[config.mk]
export PLATFORM = ihp-sg13g2
export DESIGN_NAME = cmp_share_arbiter_flat
export DESIGN_NICKNAME = d
export VERILOG_FILES = /design/src/rtl/cmp_share_arbiter_if.sv /design/src/rtl/cmp_share_arbiter.sv /design/src/flat_wrapper.sv
export SDC_FILE = /design/constraint.sdc
export NUM_CORES = 1
export LEC_CHECK = 0
export BUFFER_PORTS_ARGS = -buffer_cell sg13g2_buf_2
export CORE_MARGIN = 20
export CORE_UTILIZATION = 52
export CTS_CLUSTER_SIZE = 4
export DETAILED_ROUTE_END_ITERATION = 10
export PLACE_DENSITY = 0.95
export SLEW_MARGIN = 10
export SYNTH_ARGS = -nofsm -noshare
export SYNTH_HDL_FRONTEND = slang
export SYNTH_SLANG_ARGS = --single-unit
[constraint.sdc]
create_clock -name clk -period 1.4 [get_ports clk]
set_input_delay 0.14 -clock clk [delete_from_list [all_inputs] [get_ports clk]]
set_output_delay 0.14 -clock clk [all_outputs]
set_load 0.02 [all_outputs]
[src/rtl/cmp_share_arbiter_if.sv]
// Purpose: request / shared-comparator / response bundle for cmp_share_arbiter.
// Latency: wires only, no storage.
// Backpressure: req_valid/req_ready per requester; rsp_valid/rsp_ready on the response side.
//
// Signals:
//   req_valid[NREQ]     per-requester request valid
//   req_a/req_b         operands, requester i at bits [i*WIDTH +: WIDTH]
//   req_ready[NREQ]     one-hot accept pulse
//   cmp_a/cmp_b         operands presented to the shared comparator
//   cmp_lesser/equal/greater   comparator results
//   rsp_valid/rsp_ready response handshake
//   rsp_id              requester being answered
//   rsp_lesser/equal/greater   captured result
// Modports: slave = arbiter side, master = clients + comparator side.
interface cmp_share_arbiter_if #(
    parameter int NREQ  = 4,
    parameter int WIDTH = 4,
    parameter int IDW   = 2
);
    logic [NREQ-1:0]       req_valid;
    logic [NREQ*WIDTH-1:0] req_a;
    logic [NREQ*WIDTH-1:0] req_b;
    logic [NREQ-1:0]       req_ready;
    logic [WIDTH-1:0]      cmp_a;
    logic [WIDTH-1:0]      cmp_b;
    logic                  cmp_lesser;
    logic                  cmp_equal;
    logic                  cmp_greater;
    logic                  rsp_valid;
    logic                  rsp_ready;
    logic [IDW-1:0]        rsp_id;
    logic                  rsp_lesser;
    logic                  rsp_equal;
    logic                  rsp_greater;

    modport slave (
        input  req_valid, req_a, req_b, cmp_lesser, cmp_equal, cmp_greater, rsp_ready,
        output req_ready, cmp_a, cmp_b, rsp_valid, rsp_id, rsp_lesser, rsp_equal, rsp_greater
    );

    modport master (
        output req_valid, req_a, req_b, cmp_lesser, cmp_equal, cmp_greater, rsp_ready,
        input  req_ready, cmp_a, cmp_b, rsp_valid, rsp_id, rsp_lesser, rsp_equal, rsp_greater
    );
endinterface

[src/rtl/cmp_share_arbiter.sv]
// Purpose: round-robin share of one external magnitude comparator between NREQ requesters.
// Latency: grant in cycle t -> rsp_valid from cycle t+2; best case one comparison per 3 cycles.
// Backpressure: response holds until rsp_ready; no grant is issued until the response is taken.
//
// Ports: clk, rst (synchronous, active-high), bus (cmp_share_arbiter_if.slave).
// Optional build macro CMP_SHARE_STATS_EN adds grant_count[15:0] (saturating count
// of completed responses) and busy (state is not IDLE).
module cmp_share_arbiter #(
    parameter int NREQ  = 4,
    parameter int WIDTH = 4,
    parameter int IDW   = 2
) (
    input  logic              clk,
    input  logic              rst,
    cmp_share_arbiter_if.slave bus
`ifdef CMP_SHARE_STATS_EN
    ,
    output logic [15:0]       grant_count,
    output logic              busy
`endif
);

    typedef enum logic [1:0] {IDLE, CMP, RESP} state_t;

    state_t           state_q;
    state_t           state_d;

    logic [IDW-1:0]   last_grant;
    logic [IDW-1:0]   id_reg;
    logic [WIDTH-1:0] a_reg;
    logic [WIDTH-1:0] b_reg;

    logic             rsp_valid_q;
    logic [IDW-1:0]   rsp_id_q;
    logic             rsp_lesser_q;
    logic             rsp_equal_q;
    logic             rsp_greater_q;

    logic             found_hi;
    logic             found_lo;
    logic [IDW-1:0]   idx_hi;
    logic [IDW-1:0]   idx_lo;
    logic             grant_found;
    logic [IDW-1:0]   grant_idx;
    logic [WIDTH-1:0] sel_a;
    logic [WIDTH-1:0] sel_b;

    logic             take_grant;
    logic             capture;
    logic             handshake;

    // Round-robin search split in two passes: requesters above last_grant
    // win first; otherwise wrap and take the lowest at or below it.
    always_comb begin
        found_hi = 1'b0;
        found_lo = 1'b0;
        idx_hi   = '0;
        idx_lo   = '0;
        for (int i = 0; i < NREQ; i++) begin
            if (bus.req_valid[i] && !found_hi && (i > int'(last_grant))) begin
                found_hi = 1'b1;
                idx_hi   = IDW'(i);
            end
            if (bus.req_valid[i] && !found_lo && (i <= int'(last_grant))) begin
                found_lo = 1'b1;
                idx_lo   = IDW'(i);
            end
        end
        grant_found = found_hi || found_lo;
        grant_idx   = found_hi ? idx_hi : idx_lo;
    end

    // Operand mux for the winning requester.
    always_comb begin
        sel_a = '0;
        sel_b = '0;
        for (int i = 0; i < NREQ; i++) begin
            if (IDW'(i) == grant_idx) begin
                sel_a = bus.req_a[i*WIDTH +: WIDTH];
                sel_b = bus.req_b[i*WIDTH +: WIDTH];
            end
        end
    end

    // FSM next state and control strobes.
    always_comb begin
        state_d    = state_q;
        take_grant = 1'b0;
        capture    = 1'b0;
        handshake  = 1'b0;
        case (state_q)
            IDLE: begin
                if (grant_found && !rst) begin
                    take_grant = 1'b1;
                    state_d    = CMP;
                end
            end
            CMP: begin
                capture = 1'b1;
                state_d = RESP;
            end
            RESP: begin
                if (rsp_valid_q && bus.rsp_ready) begin
                    handshake = 1'b1;
                    state_d   = IDLE;
                end
            end
            default: state_d = IDLE;
        endcase
    end

    // Accept pulse is only ever raised in the grant cycle, never under reset.
    always_comb begin
        bus.req_ready = '0;
        for (int i = 0; i < NREQ; i++) begin
            bus.req_ready[i] = take_grant && (IDW'(i) == grant_idx);
        end
    end

    always_ff @(posedge clk) begin
        if (rst) begin
            state_q       <= IDLE;
            last_grant    <= IDW'(NREQ - 1);
            id_reg        <= '0;
            a_reg         <= '0;
            b_reg         <= '0;
            rsp_valid_q   <= 1'b0;
            rsp_id_q      <= '0;
            rsp_lesser_q  <= 1'b0;
            rsp_equal_q   <= 1'b0;
            rsp_greater_q <= 1'b0;
        end else begin
            state_q <= state_d;
            if (take_grant) begin
                a_reg      <= sel_a;
                b_reg      <= sel_b;
                id_reg     <= grant_idx;
                last_grant <= grant_idx;
            end
            if (capture) begin
                rsp_valid_q   <= 1'b1;
                rsp_id_q      <= id_reg;
                rsp_lesser_q  <= bus.cmp_lesser;
                rsp_equal_q   <= bus.cmp_equal;
                rsp_greater_q <= bus.cmp_greater;
            end else if (handshake) begin
                rsp_valid_q   <= 1'b0;
                rsp_lesser_q  <= 1'b0;
                rsp_equal_q   <= 1'b0;
                rsp_greater_q <= 1'b0;
            end
        end
    end

    // Operands come straight from registers so the comparator sees
    // stable values for the whole CMP cycle.
    assign bus.cmp_a       = a_reg;
    assign bus.cmp_b       = b_reg;
    assign bus.rsp_valid   = rsp_valid_q;
    assign bus.rsp_id      = rsp_id_q;
    assign bus.rsp_lesser  = rsp_lesser_q;
    assign bus.rsp_equal   = rsp_equal_q;
    assign bus.rsp_greater = rsp_greater_q;

    // The comparator must report exactly one relation.
    a_rsp_onehot: assert property (@(posedge clk) disable iff (rst)
        rsp_valid_q |-> $onehot({rsp_lesser_q, rsp_equal_q, rsp_greater_q}));

`ifdef CMP_SHARE_STATS_EN
    always_ff @(posedge clk) begin
        if (rst) begin
            grant_count <= '0;
        end else if (handshake && (grant_count != 16'hFFFF)) begin
            grant_count <= grant_count + 16'd1;
        end
    end

    assign busy = (state_q != IDLE);
`endif

endmodule

[src/flat_wrapper.sv]
// flat-port wrapper written by rule: the top's interface ports become plain ports
module cmp_share_arbiter_flat 
#(
    parameter int NREQ  = 4,
    parameter int WIDTH = 4,
    parameter int IDW   = 2
)
  (clk, rst, bus_req_valid, bus_req_a, bus_req_b, bus_cmp_lesser, bus_cmp_equal, bus_cmp_greater, bus_rsp_ready, bus_req_ready, bus_cmp_a, bus_cmp_b, bus_rsp_valid, bus_rsp_id, bus_rsp_lesser, bus_rsp_equal, bus_rsp_greater);
  cmp_share_arbiter_if #(.NREQ(NREQ), .WIDTH(WIDTH), .IDW(IDW)) bus_i ();
  input  logic clk;
  input  logic rst;
  input wire logic [$bits(bus_i.req_valid)-1:0] bus_req_valid;
  input wire logic [$bits(bus_i.req_a)-1:0] bus_req_a;
  input wire logic [$bits(bus_i.req_b)-1:0] bus_req_b;
  input wire logic [$bits(bus_i.cmp_lesser)-1:0] bus_cmp_lesser;
  input wire logic [$bits(bus_i.cmp_equal)-1:0] bus_cmp_equal;
  input wire logic [$bits(bus_i.cmp_greater)-1:0] bus_cmp_greater;
  input wire logic [$bits(bus_i.rsp_ready)-1:0] bus_rsp_ready;
  output wire logic [$bits(bus_i.req_ready)-1:0] bus_req_ready;
  output wire logic [$bits(bus_i.cmp_a)-1:0] bus_cmp_a;
  output wire logic [$bits(bus_i.cmp_b)-1:0] bus_cmp_b;
  output wire logic [$bits(bus_i.rsp_valid)-1:0] bus_rsp_valid;
  output wire logic [$bits(bus_i.rsp_id)-1:0] bus_rsp_id;
  output wire logic [$bits(bus_i.rsp_lesser)-1:0] bus_rsp_lesser;
  output wire logic [$bits(bus_i.rsp_equal)-1:0] bus_rsp_equal;
  output wire logic [$bits(bus_i.rsp_greater)-1:0] bus_rsp_greater;
  assign bus_i.req_valid = bus_req_valid;
  assign bus_i.req_a = bus_req_a;
  assign bus_i.req_b = bus_req_b;
  assign bus_i.cmp_lesser = bus_cmp_lesser;
  assign bus_i.cmp_equal = bus_cmp_equal;
  assign bus_i.cmp_greater = bus_cmp_greater;
  assign bus_i.rsp_ready = bus_rsp_ready;
  assign bus_req_ready = bus_i.req_ready;
  assign bus_cmp_a = bus_i.cmp_a;
  assign bus_cmp_b = bus_i.cmp_b;
  assign bus_rsp_valid = bus_i.rsp_valid;
  assign bus_rsp_id = bus_i.rsp_id;
  assign bus_rsp_lesser = bus_i.rsp_lesser;
  assign bus_rsp_equal = bus_i.rsp_equal;
  assign bus_rsp_greater = bus_i.rsp_greater;
  cmp_share_arbiter #(.NREQ(NREQ), .WIDTH(WIDTH), .IDW(IDW)) u_core (.clk(clk), .rst(rst), .bus(bus_i));
endmodule
Yosys cells after proc, flatten, opt, wreduce, memory -nomap -nowiden

Index checks and enable logic that the tools add are counted.

Flip-flop bits (word level): 20
Bits in latches: 0
Memory bits (writable): 0
Memory bits (read-only): 0
Output and inout bits: 18
Word-level logic and storage cells: 86
Memories kept: 0

Add/subtract/negate cells: 0
$mul: 0
Div/mod/pow operators: 0
Magnitude comparators: 6
Equality and inequality tests: 7
Shift-type cells: 0
Mux-type cells: 35
Bitwise gates (word level): 0
Reductions and logical operators: 28

Operators by type and width:

| kind                                                                            | number |
|---|---|
| 4-bit 2-to-1 mux                                                                | 8 |
| 1-bit 2-to-1 mux                                                                | 19 |
| 1-bit logical AND                                                               | 17 |
| 2-bit 2-to-1 mux                                                                | 7 |
| 1-bit logical NOT                                                               | 6 |
| 2-bit case mux with 3 select lines                                              | 1 |
| 2-bit == test, first input constant                                             | 2 |
| 2-bit greater-than comparator, first input constant                             | 2 |
| 2-bit less-or-equal comparator, first input constant                            | 2 |
| 2-bit logical NOT                                                               | 2 |
| 2-bit by 1-bit != test with 1-bit output, second input constant                 | 2 |
| 1-bit by 2-bit == test with 1-bit output, first input constant                  | 1 |
| 2-bit by 1-bit == test with 1-bit output, second input constant                 | 1 |
| 2-bit == test, second input constant                                            | 1 |
| 1-bit by 2-bit greater-than comparator with 1-bit output, first input constant  | 1 |
| 1-bit by 2-bit less-or-equal comparator with 1-bit output, first input constant | 1 |
| 2-bit AND reduction                                                             | 1 |
| 2-bit nonzero test                                                              | 1 |
| 1-bit logical OR                                                                | 1 |

Longest topological paths before layout

Gate-level depths: netlist of run 1.

Depth in word-level cells: 19
Gate-level depth with buffers: 7
Depth with buffers taken out: 5

Worst setup path after synthesis of run 1

Ideal clock, no wire load.

Path type: register to output
Start point: register u_core.last_grant[1]
End point: output port bus_req_ready[2]
Data arrival time: 0.769 ns
Required time: 1.260 ns
Setup slack: 0.491 ns
Cell stages (with the launch flop): 6
Path buffers: 1
Cell sequence: dfrbpq_1 > buf_4 > mux2_1 > a22oi_1 > o21ai_1 > nor2_1

Cells in the longest elaborated chain, start to end: 16
Elaborated cells between the ends (all ways): 39
Those cells by class: order compare (6); eq/ne (1); mux (15); reduce/logical (17)

RTL lines:

| item                                                                                                                                  | line                                             | source |
|---|---|---|
| start: declaration                                                                                                                    | cmp_share_arbiter.sv:28                          | `logic [IDW-1:0] last_grant;` |
| start signal: assignment                                                                                                              | cmp_share_arbiter.sv:123                         | `last_grant <= IDW'(NREQ - 1);` |
| start signal: assignment                                                                                                              | cmp_share_arbiter.sv:138                         | `last_grant <= grant_idx;` |
| 1-bit by 2-bit greater-than comparator with 1-bit output or 1-bit by 2-bit less-or-equal comparator with 1-bit output (tied branches) | cmp_share_arbiter.sv:60, cmp_share_arbiter.sv:64 |  |
| 1-bit logical AND (on tied branches)                                                                                                  | cmp_share_arbiter.sv:60, cmp_share_arbiter.sv:64 |  |
| 1-bit 2-to-1 mux (on tied branches)                                                                                                   | cmp_share_arbiter.sv:60, cmp_share_arbiter.sv:64 |  |
| 1-bit logical NOT (on tied branches)                                                                                                  | cmp_share_arbiter.sv:60, cmp_share_arbiter.sv:64 |  |
| 1-bit logical AND (on tied branches) (2 in series)                                                                                    | cmp_share_arbiter.sv:60, cmp_share_arbiter.sv:64 |  |
| 1-bit 2-to-1 mux (on tied branches)                                                                                                   | cmp_share_arbiter.sv:60, cmp_share_arbiter.sv:64 |  |
| 1-bit logical NOT (on tied branches)                                                                                                  | cmp_share_arbiter.sv:60, cmp_share_arbiter.sv:64 |  |
| 1-bit logical AND (on tied branches) (2 in series)                                                                                    | cmp_share_arbiter.sv:60, cmp_share_arbiter.sv:64 |  |
| 1-bit 2-to-1 mux (on tied branches)                                                                                                   | cmp_share_arbiter.sv:60, cmp_share_arbiter.sv:64 |  |
| 1-bit logical OR                                                                                                                      | cmp_share_arbiter.sv:69                          | `grant_found = found_hi \|\| found_lo;` |
| 1-bit logical AND                                                                                                                     | cmp_share_arbiter.sv:93                          | `if (grant_found && !rst) begin` |
| 1-bit 2-to-1 mux                                                                                                                      | cmp_share_arbiter.sv:93                          |  |
| 1-bit 2-to-1 mux                                                                                                                      | cmp_share_arbiter.sv:91                          | `case (state_q)` |
| 1-bit logical AND (*)                                                                                                                 | cmp_share_arbiter.sv:116                         | `bus.req_ready[i] = take_grant && (IDW'(i) == grant_idx);` |
| end: declaration                                                                                                                      | flat_wrapper.sv:19                               | `output wire logic [$bits(bus_i.req_ready)-1:0] bus_req_ready;` |

Mark *: on every way between the ends. The rest lies on a longest branch, timed or not.

Worst setup path in the final report of run 1

Start point: register u_core.last_grant[1]
End point: output port bus_req_ready[3]

The elaborated chain is that of the path after synthesis.

==> results of run 1 <==
[critical path, cell delays in order, from the launching register on]
cell and delay [ns]:
dfrbpq_2 0.24, buf_2 0.13, mux2_1 0.17, a22oi_1 0.09
o21ai_1 0.12, nor2b_1 0.10, buf_2 0.10
[through the flow]
stage	power (uW)	hold WS, ns	setup WS [ns]	area (um2)
after global routing	1400	0.134	0.0369	2810
after floorplan	1050	0.260	0.491	2260
final	1340	0.135	0.130	2810
after global placement	1150	0.287	0.315	2760
after detailed placement	1160	0.296	0.251	2760
after CTS	1350	0.128	0.0235	2800
[power by group through the flow]
| stage | combinational (uW) | sequential [uW] | clock (uW) |
|---|---|---|---|
| after global placement | 272 | 875 | 0 |
| after CTS | 285 | 864 | 197 |
| after global routing | 317 | 868 | 218 |
| final | 288 | 865 | 192 |
| after detailed placement | 284 | 877 | 0 |
| after floorplan | 162 | 890 | 0 |
[synth_stat cells (all sizes together)]
cell type / instances
o21ai: 21
a21o: 1
and2: 3
inv: 8
nor2b: 7
nand2b: 5
or3: 1
mux2: 1
nand2: 8
dfrbpq: 20
nor2: 11
or2: 1
a22oi: 14
buf: 6
a221oi: 9
tiehi: 1
a21oi: 20
[cell type report]
| type | count | area [um2] | area share [%] |
|---|---|---|---|
| Multi-Input combinational cell | 102 | 1000 | 35.6 |
| Inverter | 8 | 45.4 | 1.62 |
| Clock buffer | 5 | 45.4 | 1.62 |
| Sequential cell | 20 | 982 | 35.0 |
| Tie cell | 20 | 145 | 5.17 |
| Timing Repair Buffer | 66 | 588 | 21.0 |
[worst max-delay path by stage]
stage	start	endpoint	slack [ns]
after floorplan	u_core.last_grant[1]	bus_req_ready[2]	0.49
after global placement	u_core.last_grant[1]	bus_req_ready[3]	0.32
after detailed placement	u_core.last_grant[1]	bus_req_ready[3]	0.25
after CTS	u_core.last_grant[1]	bus_req_ready[3]	0.02
after global routing	u_core.last_grant[1]	bus_req_ready[3]	0.04
final	u_core.last_grant[1]	bus_req_ready[3]	0.13
[per-layer routing]
layer | vias to the layer above | wire (um)
Metal5 | - | 0
Metal4 | 0 | 276
Metal3 | 60 | 2450
Metal2 | 566 | 2880
Metal1 | 666 | -
[cell families (layout without fill, tap and decap cells)]
family / count (synthesis) / count (layout)
AOI/OAI and AO/OA: 65 / 65
buffers and inverters: 14 / 79
DFF: 20 / 20
muxes: 1 / 1
other: 1 / 20
and+or+nand+nor: 36 / 36
==> flow_summary_export.csv, run 1 <==
group,metric,value,unit
status,outcome,"complete, no violations",
route,ant_nets,0,
synth,syn_area,2120,um2
floorplanning,die_h,104,um
power,seq_power_share,64.3,%
synth,synth_largest_area_cell,"dfrbpq_1",
timing,worst_slew_pin_slew,0.206,ns
setup_path,end_kind,"output pin",
clocking,cts.sinks,20,
floorplanning,dieArea,10800,um2
global_route,use_metal4,0,%
synth,yosys-mux-area-fraction,0.854,%
global_route,grt_pass1_vias,1256,
min_path,holdPathEnd,"u_core.bus.rsp_lesser",
synth,syn_inst,137,
setup_path,regToRegEndpoint,"u_core.bus.cmp_a[1]",
floorplanning,start_util,55.4,%
power,internal_power,1030,uW
route,dr.pass1.iters,4,
setup_path,r2r_start,"u_core.state_q[0]",
setup_path,worstPathRequired,1.26,ns
min_path,min_path_cells,3,
synth,synth-simple-area-share,14.4,%
min_path,min_path_type,"in -> reg",
synth,synth_area_leaders,"dfrbpq_1 (46%), o21ai_1 (9.0%), a21oi_1 (8.1%), a22oi_1 (7.2%), a221oi_1 (6.2%)",
synth,yosysWarnings,1,
global_route,antenna_found_initial,0,
timing,setup_viol,0,
setup_path,rr_worst_depth,5,
place,place_inst,216,
setup_path,cp_max_fo,8,
floorplanning,rows,16,
power,powerDensity,479,nW/um2
timing,rsz0062_at_grt,"no",
floorplanning,num_tap_cells,0,
cells_and_area,final_cell_count_no_fill,221,
setup_path,crit_arrival,1.13,ns
synth,synth_seq_area_share,46.1,%
floorplanning,io_pins,60,
global_route,grt_max_degree,9,
floorplanning,dieWidth,104,um
synth,synth-seq-cells,20,
power,switching_share,23.4,%
global_route,grt.busiest_layer,"Metal2",
global_route,gr-total-overflow,0,
synth,synth_comb_area_leader,"compound AO/OA/AOI/OAI gates",
route,wl_per_cell,25.4,um
setup_path,reg2reg_slack,0.31,ns
route,wirelength,5610,um
setup_path,start_kind,"flop",
clocking,numCtsBuffers,5,
route,vias,1292,
clocking,path_clk_slew,0.06,ns
timing,hold_violations,0,
place,place_congestion,0.615,
place,io_buffers,59,
synth,synth_top_area_share,46.1,%
timing,drv_fanout,0,
clocking,cts_max_level,2,
global_route,track_usage,7.57,%
clocking,cts_hold_buf,0,
clocking,cts-resized-gates,0,
timing,max_freq,787,MHz
global_route,metal2_usage,20.6,%
timing,finalMaxSlewViolations,0,
cells_and_area,syn2layout_area_growth,32.0,%
flow_run,drv_cap,0,
timing,tns,0,ns
clocking,cts_tree,"done",
cells_and_area,final_core_util,73.2,%
clocking,cts_buffer_depth,2,
clocking,clk_latency,0.19,ns
route,drc,0,
cells_and_area,fillers,183,
route,drtIter0Drc,82,
power,power_frac_comb,21.4,%
power,clkPwrFrac,14.2,%
route,avgViaCountPerCell,5.85,
cells_and_area,drive_gt1_share,32.6,%
timing,fin_crit_sh,90.7,%
min_path,worstHoldStart,"bus_cmp_lesser",
place,dp_hpwl,4740,um
timing,period_minus_slack,1.27,ns
cells_and_area,nets,265,
floorplanning,core_area,3830,um2
setup_path,worstSetupPathType,"reg -> out",
cells_and_area,layout_common_cells,"buf_2 (65), o21ai_1 (21), tiehi (20)",
global_route,gr-usage-metal3,11.0,%
power,p_sw,314,uW
power,cellLeakagePower,0.0808,uW
power,ir_drop,4.02,mV
clocking,root_buffer,"buf_2",
cells_and_area,final_common_cell,"buf_2",
synth,avgSynthCellArea,15.5,um2
clocking,postCtsSetupBuffers,0,
synth,synth-compound-area-share,31.8,%
timing,slew_headroom,91.8,%
global_route,grt_pass1_wl,8660,um
cells_and_area,diodes,0,
synth,ys_types,24,
timing,clock_skew,0.00574,ns
synth,synth-xor-area-share,0,%
Note: power is estimated with default switching activity, not from simulation.
==> inputs of run 2 (changes only) <==
Settings changed: PLACE_DENSITY 0.95 to 0.87.
==> run 2 against run 1 <==
Register-to-register slack hardly changed; die area stayed put; clock power is 4% lower; final area hardly changed; count of clock-buffer cells in the layout stayed put; flip-flop and latch count stayed put; non-clock buffer count stayed put; via count is 1.7% higher; routed wire length is 1.5% lower; sequential share of layout area hardly changed; cell count stayed put; core utilization hardly changed.
==> flow_summary_export.csv, run 2 (same netlist as run 1, synthesis figures left out) <==
group,metric,value,unit
floorplanning,dieWidth,104,um
cells_and_area,diodes,0,
power,ir_drop,4.23,mV
floorplanning,num_tap_cells,0,
route,route.metal3.wl,2550,um
flow_run,drv_cap,0,
min_path,worstHoldStart,"bus_cmp_lesser",
route,dr.pass1.iters,4,
clocking,cts_tree,"done",
route,wl_per_cell,25.0,um
min_path,holdPathEnd,"u_core.bus.rsp_lesser",
place,dp_hpwl,4570,um
timing,setup_viol,0,
place,place_inst,216,
timing,fin_worst_hold_slack,0.143,ns
setup_path,crit_arrival,1.15,ns
clocking,cts_buffer_depth,2,
setup_path,regToRegEndpoint,"u_core.bus.cmp_b[2]",
place,place_congestion,0.609,
global_route,grt_pass1_vias,1343,
setup_path,r2r_start,"u_core.last_grant[0]",
setup_path,cp_max_fo,8,
setup_path,worstPathRequired,1.26,ns
clocking,clk_latency,0.19,ns
timing,fin_crit_sh,91.8,%
cells_and_area,drive_gt1_share,32.1,%
timing,tns,0,ns
place,io_buffers,59,
route,ant_nets,0,
setup_path,start_kind,"flop",
global_route,gr-total-overflow,0,
timing,max_freq,778,MHz
route,vias,1314,
clocking,numCtsBuffers,5,
cells_and_area,fillers,196,
timing,hold_violations,0,
floorplanning,rows,16,
global_route,grt_max_degree,9,
power,powerDensity,477,nW/um2
floorplanning,dieArea,10800,um2
cells_and_area,final_common_cell,"buf_2",
clocking,cts_max_level,2,
cells_and_area,final_cell_count_no_fill,221,
min_path,min_path_type,"in -> reg",
setup_path,end_kind,"output pin",
clocking,cts.sinks,20,
timing,period_minus_slack,1.29,ns
setup_path,reg2reg_slack,0.31,ns
cells_and_area,syn2layout_area_growth,31.9,%
status,outcome,"complete, no violations",
setup_path,rr_worst_depth,5,
global_route,antenna_found_initial,0,
route,highest_layer,"Metal5",
floorplanning,io_pins,60,
power,power,1340,uW
clocking,root_buffer,"buf_2",
setup_path,worstSetupPathType,"reg -> out",
global_route,grt_pass1_wl,8630,um
cells_and_area,final_core_util,73.2,%
route,avgViaCountPerCell,5.95,
clocking,path_clk_slew,0.05,ns
route,drc,0,
timing,worst_slew_pin_slew,0.212,ns
timing,finalMaxSlewViolations,0,
cells_and_area,layout_common_cells,"buf_2 (65), o21ai_1 (21), dfrbpq_1 (20), tiehi (20), a21oi_1 (19)",
min_path,min_path_cells,3,
floorplanning,core_area,3830,um2
cells_and_area,nets,265,
route,drtIter0Drc,98,
floorplanning,start_util,55.4,%
route,wl_metal4,237,um
floorplanning,die_h,104,um
timing,drv_fanout,0,
power,cellLeakagePower,0.0791,uW
route,wirelength,5520,um
route,metal2_length,2720,um
timing,rsz0062_at_grt,"no",
timing,slew_headroom,91.5,%
global_route,track_usage,7.40,%
timing,clock_skew,0.00641,ns
run 2: cell count changes in the layout (fill, tap and decap cells not counted):
cell,change
dfrbpq_1,+1
dfrbpq_2,-1
run 2: worst max-delay path by stage:
stage / startpoint / endpoint / depth (start not counted)
final: u_core.last_grant[1] / bus_req_ready[3] / 6
after global routing: u_core.last_grant[1] / bus_req_ready[3] / 6
after CTS: u_core.last_grant[1] / bus_req_ready[3] / 6
after detailed placement: u_core.last_grant[1] / bus_req_ready[3] / 6
after global placement: u_core.last_grant[1] / bus_req_ready[3] / 6
after floorplan: u_core.last_grant[1] / bus_req_ready[2] / 5
run 2: routing by layer:
layer / vias to the layer above / GRT usage, %
Metal1: 666 / -
Metal2: 591 / 19.0
Metal3: 55 / 11.5
Metal4: 2 / 0.0911
Metal5: - / 0
run 2: worst max-delay path, cell delays in order, from the launching register on:
cell and delay (ns):
dfrbpq_1 0.24, buf_2 0.15, mux2_1 0.18, a22oi_1 0.09
o21ai_1 0.10, nor2b_1 0.10, buf_2 0.10
run 2: cell type report:
class	count	area [um2]	area share, %
clock buffer	5	45.4	1.62
inverter	8	45.4	1.62
multi-input combinational	102	1000	35.7
sequential	20	980	35.0
tie	20	145	5.18
timing repair buffer	66	588	21.0
run 2: per-stage QoR:
step | setup slack, ns | area, um2
after floorplan | 0.491 | 2260
after global placement | 0.363 | 2760
after detailed placement | 0.296 | 2760
after CTS | 0.0660 | 2800
after global routing | 0.0402 | 2800
final | 0.114 | 2800
run 2: power breakdown:
group | internal [uW] | switching [uW]
combinational | 122 | 166
clock | 70.9 | 114
sequential | 837 | 27.3
run 2: what timing repair did:
item                       in CTS  in global routing
hold buffers                    0                  0
setup buffers                   0                  0
gates resized for setup         0                  1
setup endpoints to repair       0                  2
==> inputs of run 3 (changes only) <==
Settings changed: BUFFER_PORTS_ARGS -buffer_cell sg13g2_buf_2 to -buffer_cell sg13g2_buf_4, CORE_ASPECT_RATIO from default to 1.1, CORE_UTILIZATION 52 to 45, CTS_BUF_LIST from default to sg13g2_buf_8, PLACE_DENSITY 0.87 to 0.8.
Clock period 1.4 ns to 1.1 ns, I/O delays scaled along.
==> run 3 against run 2 <==
Sequential power increased by 28%; critical path type is now reg -> reg; register-to-register slack got worse by 0.29 ns; clock power increased to 2.8 times the previous value; total power increased by 57%; sequential share of layout area decreased by 5.4 points; highest routed layer is now Metal4; core utilization increased by 1.8 points; final area increased by 19%; cell count increased by 5.0%; worst setup slack got worse by 0.091 ns; flip-flop and latch count unchanged.
==> flow_summary_export.csv, run 3 (same netlist as run 1, synthesis figures left out) <==
group,metric,value,unit
status,outcome,"complete, no violations",
timing,clock_skew,0.00229,ns
timing,worst_slew_pin_slew,0.214,ns
power,power,2100,uW
place,post-place-ws,-0.127,ns
route,drtIter0Drc,75,
timing,fin_crit_sh,97.9,%
route,wl_per_cell,26.1,um
power,switching_share,21.5,%
global_route,gr-total-overflow,0,
timing,hold_violations,0,
power,internal_power,1650,uW
power,p_sw,452,uW
route,avgViaCountPerCell,5.67,
setup_path,reg2reg_slack,0.02,ns
clocking,cts_hold_buf,0,
power,seq_power_share,52.8,%
power,cellLeakagePower,0.0989,uW
floorplanning,dieArea,11800,um2
place,place_congestion,0.593,
cells_and_area,nets,276,
place,dp_hpwl,4880,um
clocking,cts_tree,"done",
timing,rsz0062_at_grt,"yes",
route,ant_nets,0,
setup_path,worstPathRequired,1.11,ns
global_route,grt_pass1_vias,1378,
timing,fin_worst_hold_slack,0.172,ns
route,vias,1315,
timing,finalMaxSlewViolations,0,
power,ir_drop,6.89,mV
floorplanning,rows,18,
setup_path,worstSetupPathType,"reg -> reg",
min_path,min_path_type,"in -> reg",
floorplanning,die_h,112,um
timing,setup_ws,0.0232,ns
flow_run,drv_cap,0,
clocking,clk_latency,0.14,ns
clocking,cts_buffer_depth,2,
global_route,antenna_found_initial,0,
setup_path,crit_arrival,1.09,ns
global_route,grt_max_degree,9,
clocking,cts.sinks,20,
place,io_buffers,59,
timing,slew_headroom,91.5,%
cells_and_area,syn2layout_area_growth,56.7,%
floorplanning,core_area,4440,um2
route,drc,0,
clocking,numCtsBuffers,5,
timing,setup_viol,0,
route,dr.pass1.iters,4,
clocking,root_buffer,"buf_8",
route,wl_metal4,158,um
floorplanning,io_pins,60,
timing,max_freq,929,MHz
setup_path,cp_max_fo,8,
timing,period_minus_slack,1.08,ns
floorplanning,num_tap_cells,0,
route,route.metal3.wl,2750,um
power,power_frac_comb,22.5,%
floorplanning,dieWidth,106,um
route,metal2_length,3150,um
cells_and_area,drive_gt1_share,34.5,%
cells_and_area,final_common_cell,"buf_4",
power,clkPwrFrac,24.7,%
global_route,track_usage,7.26,%
setup_path,end_kind,"flop",
cells_and_area,layout_common_cells,"buf_4 (60), o21ai_1 (21), tiehi (20)",
clocking,cts_max_level,2,
cells_and_area,fillers,204,
timing,drv_fanout,0,
global_route,grt_pass1_wl,9100,um
clocking,path_clk_slew,0.03,ns
floorplanning,start_util,47.8,%
setup_path,start_kind,"flop",
power,powerDensity,631,nW/um2
cells_and_area,diodes,0,
route,highest_layer,"Metal4",
route,wirelength,6050,um
[run 3: cell count changes in the layout (fill, tap and decap cells not counted)]
cell	before	now
buf_8	0	7
dfrbpq_1	20	18
inv_1	7	6
nor2_1	11	10
buf_4	0	60
buf_1	6	12
dfrbpq_2	0	2
buf_2	65	3
nor2_2	0	1
inv_2	1	2
[run 3: final timing paths]
kind	startpoint	depth (start not counted)	to
setup / recovery	u_core.last_grant[1]	6	u_core.bus.cmp_a[2]
hold / removal	bus_cmp_lesser	3	u_core.bus.rsp_lesser
setup reg to reg	u_core.last_grant[1]	6	u_core.bus.cmp_a[2]
hold reg to reg	u_core.id_reg[1]	2	u_core.bus.rsp_id[1]
[run 3: layer usage]
metal   up-vias  track usage (%)
Metal3       26             11.3
Metal4        0            0.250
Metal5        -                0
Metal2      598             18.4
Metal1      691                -
[run 3: cell type report]
| type | instances | area (um2) | area share [%] |
|---|---|---|---|
| Multi-Input combinational cell | 102 | 1000 | 30.1 |
| Clock buffer | 5 | 118 | 3.54 |
| Sequential cell | 20 | 983 | 29.5 |
| Tie cell | 20 | 145 | 4.36 |
| Timing Repair Buffer | 77 | 1030 | 31.0 |
| Inverter | 8 | 47.2 | 1.42 |
[run 3: critical path: stages, from the launching register on]
cell and delay (ns):
dfrbpq_2 0.19, buf_1 0.09, and2_1 0.08, o21ai_1 0.13, nand2_2 0.18, a221oi_1 0.19
a21oi_1 0.08
[run 3: per-stage QoR]
step                util (%)  area, um2  TNS (ns)  instances
floorplan                  -       2260         0        156
global placement        70.5       3130    -0.299        219
detailed placement      70.5       3130    -0.963        219
CTS                     74.2       3300         0        229
global route            75.0       3330    -0.139        232
finish                  75.0       3330         0        232
[run 3: power by group through the flow]
stage          clock [uW]  combinational (uW)  sequential (uW)
2_1_floorplan           0                 206             1130
3_3_place_gp            0                 430             1110
3_5_place_dp            0                 441             1120
4_1_cts               531                 459             1110
5_1_grt               555                 509             1110
6_report              520                 472             1110
[run 3: what timing repair did]
item | in CTS | in global routing
pin swaps | 2 | 11
setup endpoints to repair | 10 | 11
gates cloned | 0 | 0
setup buffers | 5 | 3
resized for setup | 2 | 5
